### config.mk
export PLATFORM = asap7
export DESIGN_NAME = if_id_queue
export DESIGN_NICKNAME = d
export VERILOG_FILES = /design/src/rtl/if_id_queue.sv
export SDC_FILE = /design/constraint.sdc
export NUM_CORES = 1
export LEC_CHECK = 0
export BUFFER_PORTS_ARGS = -buffer_cell BUFx2_ASAP7_75t_R
export CAP_MARGIN = 20
export CORE_MARGIN = 1
export CORE_UTILIZATION = 31
export CORNER = BC
export CTS_CLUSTER_SIZE = 8
export DETAILED_ROUTE_END_ITERATION = 12
export PLACE_DENSITY = 0.6
export SYNTH_ARGS = -nofsm -noshare
export SYNTH_HDL_FRONTEND = slang
export SYNTH_SLANG_ARGS = --single-unit
### constraint.sdc
# times in ps, capacitances in fF
create_clock -name clk -period 780 [get_ports clk]
set_clock_uncertainty 20 [all_clocks]
set_input_delay 117 -clock clk [delete_from_list [all_inputs] [get_ports clk]]
set_output_delay 117 -clock clk [all_outputs]
set_load 5 [all_outputs]
### src/rtl/if_id_queue.sv
// IF->ID decoupling queue: DEPTH-entry FIFO of {pc, inst} between fetch and decode.
// Head appears one cycle after push (no bypass); rdy=0 freezes everything, flush empties it.
module if_id_queue #(
  parameter int                ADDR_W      = 32,
  parameter int                INST_W      = 32,
  parameter int                DEPTH       = 4,
  parameter logic [INST_W-1:0] BUBBLE_INST = '0
) (
  input  logic                         clk,
  input  logic                         rst,
  input  logic                         rdy,
  input  logic                         flush,
  input  logic                         if_valid,
  input  logic [ADDR_W-1:0]            if_pc,
  input  logic [INST_W-1:0]            if_inst,
  output logic                         if_ready,
  input  logic                         id_stall,
  output logic                         id_valid,
  output logic [ADDR_W-1:0]            id_pc,
  output logic [INST_W-1:0]            id_inst,
  output logic [$clog2(DEPTH+1)-1:0]   count
);

  localparam int PW = $clog2(DEPTH);
  localparam int CW = $clog2(DEPTH+1);
  localparam logic [CW-1:0] FULL_CNT = CW'(DEPTH);

  typedef struct packed {
    logic [ADDR_W-1:0] pc;
    logic [INST_W-1:0] inst;
  } entry_t;

  entry_t          mem_q [DEPTH];
  entry_t          mem_d [DEPTH];
  logic [PW-1:0]   rptr_q, rptr_d;
  logic [PW-1:0]   wptr_q, wptr_d;
  logic [CW-1:0]   count_q, count_d;
  logic            push, pop;

  // Outputs depend on registered state only, so there is no input-to-output path.
  assign if_ready = (count_q != FULL_CNT);
  assign id_valid = (count_q != '0);
  assign id_pc    = id_valid ? mem_q[rptr_q].pc   : '0;
  assign id_inst  = id_valid ? mem_q[rptr_q].inst : BUBBLE_INST;
  assign count    = count_q;

  assign push = if_valid && if_ready && rdy && !flush;
  assign pop  = id_valid && !id_stall && rdy && !flush;

  always_comb begin
    mem_d   = mem_q;
    rptr_d  = rptr_q;
    wptr_d  = wptr_q;
    count_d = count_q;
    if (rst || (rdy && flush)) begin
      rptr_d  = '0;
      wptr_d  = '0;
      count_d = '0;
    end else begin
      if (push) begin
        mem_d[wptr_q] = '{pc: if_pc, inst: if_inst};
        wptr_d        = wptr_q + PW'(1);
      end
      if (pop) begin
        rptr_d = rptr_q + PW'(1);
      end
      count_d = count_q + CW'(push) - CW'(pop);
    end
  end

  always_ff @(posedge clk) begin
    mem_q   <= mem_d;
    rptr_q  <= rptr_d;
    wptr_q  <= wptr_d;
    count_q <= count_d;
  end

endmodule

Word level (Yosys, flattened, before mapping). Cells that the tools add are included.

Bits in registers: 263. Input port bits: 70. Output and inout bits: 69. Logic and storage cells: 43.

$add $sub $neg: 4. $lt $le $gt $ge: 3. Equal/unequal tests: 1. Multiplexer cells: 8. Bitwise logic cells: 3. Reduce and logical (&&, ||, !) cells: 13.

Operator list (count): $bwmux W256 (1); $mux W64 (3); $bmux W64 S2 (1); $demux W64 S2 (1); $mux W32 (2); $logic_and A1 B1 Y1 (8); $ge A3 B3 Y1 const B (2); $not A2 Y3 (2); $add A2 B1 Y2 const B (2); $add A3 B1 Y3 (1); $lt A3 B1 Y1 const B (1); $ne A3 B3 Y1 const B (1); $reduce_bool A3 Y1 (1); $sub A3 B1 Y3 (1); $logic_not A1 Y1 (2); $reduce_and A2 Y1 (1); $logic_or A1 B1 Y1 (1); $not A1 Y1 (1).

Logic depth before layout (Yosys ltp). Gate-level depths: netlist of run 1.

Depth after elaboration: 6. Gate-level depth with buffers: 10. Gate-level depth less buffers: 9.

Worst setup path before layout of run 1. No wires, ideal clock.

Kind: input to register. From: input port rdy. To: register count_q[2], in the netlist count[2]. Setup time: 15.1 ps. Arrival time: 271.3 ps. Setup slack: 473.6 ps. Cell stages on the path: 9. Path buffers: 0. Cells stage by stage: INVx1 > OR4x1 > AND3x1 > NOR2x1 > NOR2x1 > FAx1 > XNOR2x2 > XNOR2x2 > AND2x2.

Longest elaborated chain between the ends: 4. Elaborated cells on any way between the ends: 8.

RTL lines: start: declaration (line 11) `input logic rdy,`; $logic_and A1 B1 Y1 (2 in a row) (line 47) `assign push = if_valid && if_ready && rdy && !flush;`; $add A3 B1 Y3 (line 67) `count_d = count_q + CW'(push) - CW'(pop);`; $sub A3 B1 Y3 (line 67); end signal: assignment (line 75) `count_q <= count_d;`; end: declaration (line 37) `logic [CW-1:0] count_q, count_d;`.

Several ways; a longest one is shown, not always the timed one. A chain may end at the register's enable or synchronous reset.

Worst setup path after layout of run 1.
From: register rptr_q[0]. To: output port id_inst[4].

Longest elaborated chain between the ends: 5.

RTL lines: start: declaration (line 35) `logic [PW-1:0] rptr_q, rptr_d;`; start signal: assignment (line 73) `rptr_q <= rptr_d;`; $not A2 Y3 (not written as such) (line 44) `assign id_inst = id_valid ? mem_q[rptr_q].inst : BUBBLE_INST;`; $bmux W64 S2 (line 44); $mux W64 (not written as such) (2 in a row) (line 44); $mux W32 (line 44); end: declaration (line 20) `output logic [INST_W-1:0] id_inst,`.

No other way between the ends. The select of a mux whose other input is x is not followed.

==> results of run 1 <==
[how the worst max path moves through the flow]
| stage | start | endpoint | slack, ps | cells past startpoint |
|---|---|---|---|---|
| 4_1_cts | rptr_q[0] | id_pc[3] | 295 | 5 |
| 5_1_grt | rptr_q[0] | id_inst[7] | 264 | 5 |
| 2_1_floorplan | rdy | count[2] | 474 | 9 |
| 3_5_place_dp | rptr_q[0] | id_pc[3] | 369 | 5 |
| 3_3_place_gp | rptr_q[0] | id_pc[3] | 370 | 5 |
| 6_report | rptr_q[0] | id_inst[4] | 279 | 5 |
[cell type report]
class,count,area [µm²],area share (%)
multi-input combinational,868,82.76,42.50
sequential,263,76.72,39.40
clock buffer,48,12.44,6.388
timing repair buffer,150,11.40,5.856
inverter,138,6.109,3.138
tap,176,5.132,2.636
clock inverter,1,0.1458,0.07488
[sequential cells by signal, summed over array words and instances (netlist names)]
name	cells
rptr_q	2
mem_q	256
count	3
wptr_q	2
[stage by stage]
stage,power (mW),utilization [%],setup WS [ps]
2_1_floorplan,0.8941,-,473.6
3_3_place_gp,0.9315,32.11,370.1
3_5_place_dp,0.9332,32.11,368.9
4_1_cts,1.599,34.33,294.9
5_1_grt,1.633,34.33,264.1
6_report,1.588,34.33,278.6
[power breakdown]
group / internal (mW) / switching (mW) / total [mW]
registers: 0.620 / 0.0507 / 0.670
clock network: 0.439 / 0.227 / 0.666
logic: 0.154 / 0.0972 / 0.251
[synthesized netlist by cell type (4+ instances only)]
| master | number |
|---|---|
| AO21x1 | 171 |
| INVx1 | 136 |
| AND3x1 | 8 |
| NOR2x1 | 259 |
| BUFx6f | 20 |
| XNOR2x2 | 4 |
| DFFHQNx1 | 263 |
| AND2x2 | 4 |
| BUFx2 | 63 |
| OA21x2 | 66 |
| BUFx12f | 11 |
| AO21x2 | 86 |
| NAND2x1 | 130 |
| BUFx3 | 6 |
| OA211x2 | 129 |
| BUFx4f | 7 |
[layout by cell type (no fill, tap or decap), drive strengths merged, types with 8 or more instances in the layout]
master,Yosys,layout
NAND2,130,130
NOR2,259,259
AND3,8,8
INV,138,139
BUF,107,198
OA21,66,66
AO21,257,257
DFFHQN,263,263
OA211,129,129
[critical path: cells and delay by family, from the launching register on]
family                 cells  cell delay [ps]
DFF                        1              107
buffers and inverters      2               66
AOI/OAI and AO/OA          2               39
and+or+nand+nor            1               28
[cells by family after synthesis]
kind of cell | Yosys count
xor+xnor | 4
buf+inv | 245
compound gates | 455
fa+ha+maj | 1
flops | 263
simple gates | 408
[routing by layer]
| metal | up-vias | routed length, µm | track usage (%) |
|---|---|---|---|
| M7 | - | 0 | 0 |
| M6 | 0 | 0 | 0 |
| M5 | 2 | 141 | 1.879 |
| M4 | 135 | 289 | 2.477 |
| M3 | 413 | 1518 | 11.51 |
| M2 | 5873 | 1484 | 14.47 |
| M1 | 4658 | - | - |
==> flow_summary_export.csv, run 1 <==
group,metric,value,unit
synthesis,synthSimpleGateAreaFrac,20.22,%
min_path,holdPathEnd,"mem_q[88]",
worst_setup_path,crit_chain,"BUFx6f, NAND2x1, OA211x2, OA21x2, BUFx2",
place,globalplace.congestion,0.5419,
power,ir_drop,1670,µV
timing,finalMaxSlewViolations,0,
min_path,whs_path_depth,2,
grt,grt_pass1_vias,10560,
final_layout,diodes,0,
routing,ant_nets,0,
floorplan,pin_count,139,
synthesis,synth_cell_types,25,
floorplan,fp.dieH,25.90,µm
synthesis,syn_nets,1447,
synthesis,ys.flop_type,"DFFHQNx1",
final_layout,fillers,2617,
synthesis,ys_seq_area_share,43.32,%
clocking,postCtsSetupBuffers,0,
min_path,min_path_type,"reg2reg",
worst_setup_path,required,643,ps
routing,routed_wl,3435,µm
worst_setup_path,rr_worst_depth,6,
worst_setup_path,r2r_slack,432,ps
place,placedInstanceArea,182.1,µm²
synthesis,yosysTopAreaCell,"DFFHQNx1",
worst_setup_path,worstReg2RegEnd,"mem_q[69]",
grt,groute.usage.overall,6.173,%
routing,drt-initial-drc-count,236,
run,maxCapViolCount,0,
worst_setup_path,endpoint_kind,"primary output",
clocking,cts_tree,"built",
synthesis,synth-compound-area-share,25.91,%
place,io_buffers,138,
floorplan,die_w,25.90,µm
synthesis,syn_inst,1376,
timing,tns,0,ps
synthesis,async_reset_ff_share,0,%
final_layout,drive_above_1_share,33.86,%
power,p_leak,129.7,nW
floorplan,initial_utilization,31.22,%
clocking,clockBufferDepth,3,
routing,vias,11080,
worst_setup_path,reg2reg_from,"count[1]",
grt,grt_first_pass_wirelength,5356,µm
clocking,cts-htree-levels,2,
grt,grt_max_degree,90,
synthesis,synth_comb_area_leader,"compound AO/OA/AOI/OAI gates",
synthesis,synth_area,177.0,µm²
timing,worst_slew_pin_slew,280.8,ps
timing,post-route-period-util,64.29,%
clocking,clk_pin_slew,8,ps
routing,viasPerCell,6.740,
timing,hold_violations,0,
timing,max_slew_margin,12.26,%
clocking,cts_root_buf,"BUFx8",
synthesis,synth-xor-area-share,0.3624,%
clocking,postCtsHoldBufs,0,
power,p_per_area,8155,nW/µm²
routing,route.detailed.wl_per_inst,2.089,µm
worst_setup_path,cp-start-kind,"flop",
min_path,hold_start,"mem_q[88]",
timing,hold_slack,28.59,ps
synthesis,syn_avg_cell_area,0.1287,µm²
synthesis,synth_fa_ha_area_share,0.1153,%
grt,grt_overflow,0,
place,dp_cells,1595,
final_layout,area_growth,9.982,%
worst_setup_path,crit_type,"reg2out",
routing,post-route-drc-count,0,
synthesis,synth_top_area_share,43.32,%
worst_setup_path,crit_slowest_cell,"DFFHQNx3",
final_layout,post-route-cell-area,194.7,µm²
floorplan,std_cell_rows,88,
worst_setup_path,cp_max_fo,69,
timing,period_minus_slack,501.4,ps
floorplan,dieArea,670.6,µm²
worst_setup_path,max_stage_delay,107,ps
place,dp_hpwl,2031,µm
clocking,clk_latency,68,ps
synthesis,ys_seq_elements,263,
synthesis,yosysWarningCount,1,
timing,timing.fmax,1994,MHz
timing,grt_setup_unrepaired,"false",
routing,drtPass1Iterations,4,
final_layout,fin_cells,1644,
timing,finalSetupViolCount,0,
clocking,cts_buffers,38,
floorplan,core,567.1,µm²
worst_setup_path,critPathArrivalTime,364,ps
status,status,"complete, no violations",
clocking,cts_resized,0,
synthesis,synthTopCellsByArea,"DFFHQNx1 (43%), NOR2x1 (13%), OA211x2 (8.5%)",
clocking,cts_sinks,263,
final_layout,nNetsFinal,1530,
Note: power is estimated with default switching activity, not from simulation.
==> run 2, diff against run 1 <==
Settings changed: PLACE_DENSITY 0.6 to 0.62.
Clock period 780 ps to 460 ps, I/O delays scaled along.
==> run 2 against run 1 <==
Against the previous run: core utilization is 1.2 points higher; critical path depth stayed put; hold slack worse by 22 ps; non-clock buffer count is 84 higher; design area is 3.5% higher; count of clock-buffer cells in the layout stayed put; critical path type unchanged; critical endpoint is now id_pc[23].
==> flow_summary_export.csv, run 2 (synthesized netlist as in run 1, its figures left out) <==
group,metric,value,unit
routing,route.detailed.wl_per_inst,2.007,µm
min_path,min_path_type,"in2reg",
timing,max_slew_margin,43.48,%
worst_setup_path,critPathArrivalTime,302,ps
routing,highest_layer,"M5",
clocking,cts_sinks,263,
routing,post-route-drc-count,0,
timing,hold_slack,6.319,ps
clocking,clk_latency,69,ps
timing,hold_violations,0,
worst_setup_path,crit_chain,"BUFx6f, NAND2x1, OA211x2, OA21x2, BUFx2",
final_layout,max_flop_register,"mem_q",
floorplan,std_cell_rows,88,
power,p_per_area,13430,nW/µm²
grt,grt_overflow,0,
routing,drt-initial-drc-count,260,
final_layout,diodes,0,
timing,grt_setup_unrepaired,"false",
power,swShare,23.67,%
grt,grt_max_degree,66,
timing,timing.fmax,2559,MHz
place,globalplace.congestion,0.5361,
final_layout,largest_reg_flops,256,
floorplan,core,567.1,µm²
place,io_buffers,138,
timing,post-route-period-util,84.96,%
routing,drtPass1Iterations,4,
timing,worst_slew_pin_slew,180.9,ps
worst_setup_path,endpoint_kind,"primary output",
final_layout,area_growth,13.78,%
floorplan,pin_count,139,
routing,viasPerCell,6.703,
clocking,cts_tree,"built",
power,ir_drop,3381,µV
power,p_seq_share,42.0,%
power,power_switching,0.6406,mW
routing,wl_m4,276,µm
final_layout,nNetsFinal,1614,
floorplan,die_w,25.90,µm
grt,grt_first_pass_wirelength,5445,µm
floorplan,initial_utilization,31.22,%
floorplan,dieArea,670.6,µm²
final_layout,drive_above_1_share,37.50,%
worst_setup_path,worstReg2RegEnd,"mem_q[14]",
worst_setup_path,cp-start-kind,"flop",
place,dp_hpwl,2168,µm
clocking,postCtsSetupBuffers,0,
worst_setup_path,reg2reg_from,"count[1]",
final_layout,layout_commonest_cell,"DFFHQNx1",
power,p_leak,135.4,nW
routing,ant_nets,0,
run,maxCapViolCount,0,
clocking,cts_buffers,38,
worst_setup_path,cp-startpoint,"rptr_q[0]",
clocking,clockBufferDepth,3,
worst_setup_path,r2r_slack,145,ps
routing,vias,11580,
routing,drt-m2-wl,1509,µm
worst_setup_path,rr_worst_depth,6,
grt,groute.usage.overall,6.220,%
worst_setup_path,max_stage_delay,93,ps
clocking,cts-htree-levels,2,
final_layout,final_cell_mix,"DFFHQNx1 (262), NOR2x1 (259), BUFx2 (211)",
timing,finalMaxSlewViolations,0,
routing,route.m3.wl,1560,µm
timing,tns,0,ps
worst_setup_path,cp_max_fo,45,
worst_setup_path,worstSetupEndpoint,"id_pc[23]",
routing,routed_wl,3468,µm
grt,grt_pass1_vias,10820,
worst_setup_path,crit_slowest_cell,"DFFHQNx3",
worst_setup_path,crit_type,"reg2out",
timing,finalSetupViolCount,0,
clocking,clk_pin_slew,8,ps
power,internal_power,2.065,mW
clocking,cts_root_buf,"BUFx8",
power,power_frac_comb,16.3,%
timing,period_minus_slack,390.8,ps
status,status,"complete, no violations",
worst_setup_path,required,371,ps
power,pwr-share-clk,41.7,%
floorplan,fp.dieH,25.90,µm
## run 2: changes by cell type in the layout (fill, tap and decap cells not counted), sizes merged
cell  before  now
BUF      198  282
## run 2: worst min-delay path by stage
stage,start,endpoint,cells past startpoint
2_1_floorplan,mem_q[88],mem_q[88],2
3_3_place_gp,mem_q[88],mem_q[88],2
3_5_place_dp,mem_q[88],mem_q[88],2
4_1_cts,rst,count[1],3
5_1_grt,rst,count[1],3
6_report,rst,count[1],3
## run 2: cell type report
class,instances,area (µm²)
flip-flops and latches,263,76.72
clock buffers,48,12.44
repair buffers,234,18.11
multi-input cells,868,82.76
clock inverters,1,0.1458
well taps,176,5.132
fillers,2633,365.7
inverters,138,6.124
## run 2: what timing repair did
item | in CTS | in global routing
hold buffers | 64 | 0
endpoints found under the hold margin | 248 | 0
gates resized for setup | 0 | 0
## run 2: metrics by stage
stage	utilization (%)	power (mW)	instance area [µm²]	std cells	worst slack [ps]
4_1_cts	35.52	2.724	201.4	1728	72.84
2_1_floorplan	-	1.516	177.0	1376	199.2
3_3_place_gp	32.48	1.579	184.2	1615	137.9
5_1_grt	35.52	2.781	201.4	1728	57.83
3_5_place_dp	32.48	1.583	184.2	1615	136.7
6_report	35.52	2.706	201.4	1728	69.20
## run 2: power by group through the flow
stage / logic [mW] / registers (mW) / clock network [mW]
finish: 0.440 / 1.14 / 1.13
floorplan: 0.367 / 1.15 / 0
global placement: 0.424 / 1.16 / 0
CTS: 0.442 / 1.14 / 1.15
global route: 0.462 / 1.14 / 1.18
detailed placement: 0.427 / 1.16 / 0
## run 2: worst max-delay path: cells and delay by family, from the launching register on
kind | cells | cell delay, ps
AO/OA/AOI/OAI | 2 | 37
buffers and inverters | 2 | 62
flip-flops | 1 | 93
AND/OR/NAND/NOR | 1 | 16
## run 2: routing by layer
layer  track usage, %  vias to the layer above
M6                  0                        0
M7                  0                        -
M2              14.96                     6172
M4              2.034                      128
M5              1.718                        0
M3              11.75                      456
M1                  -                     4826
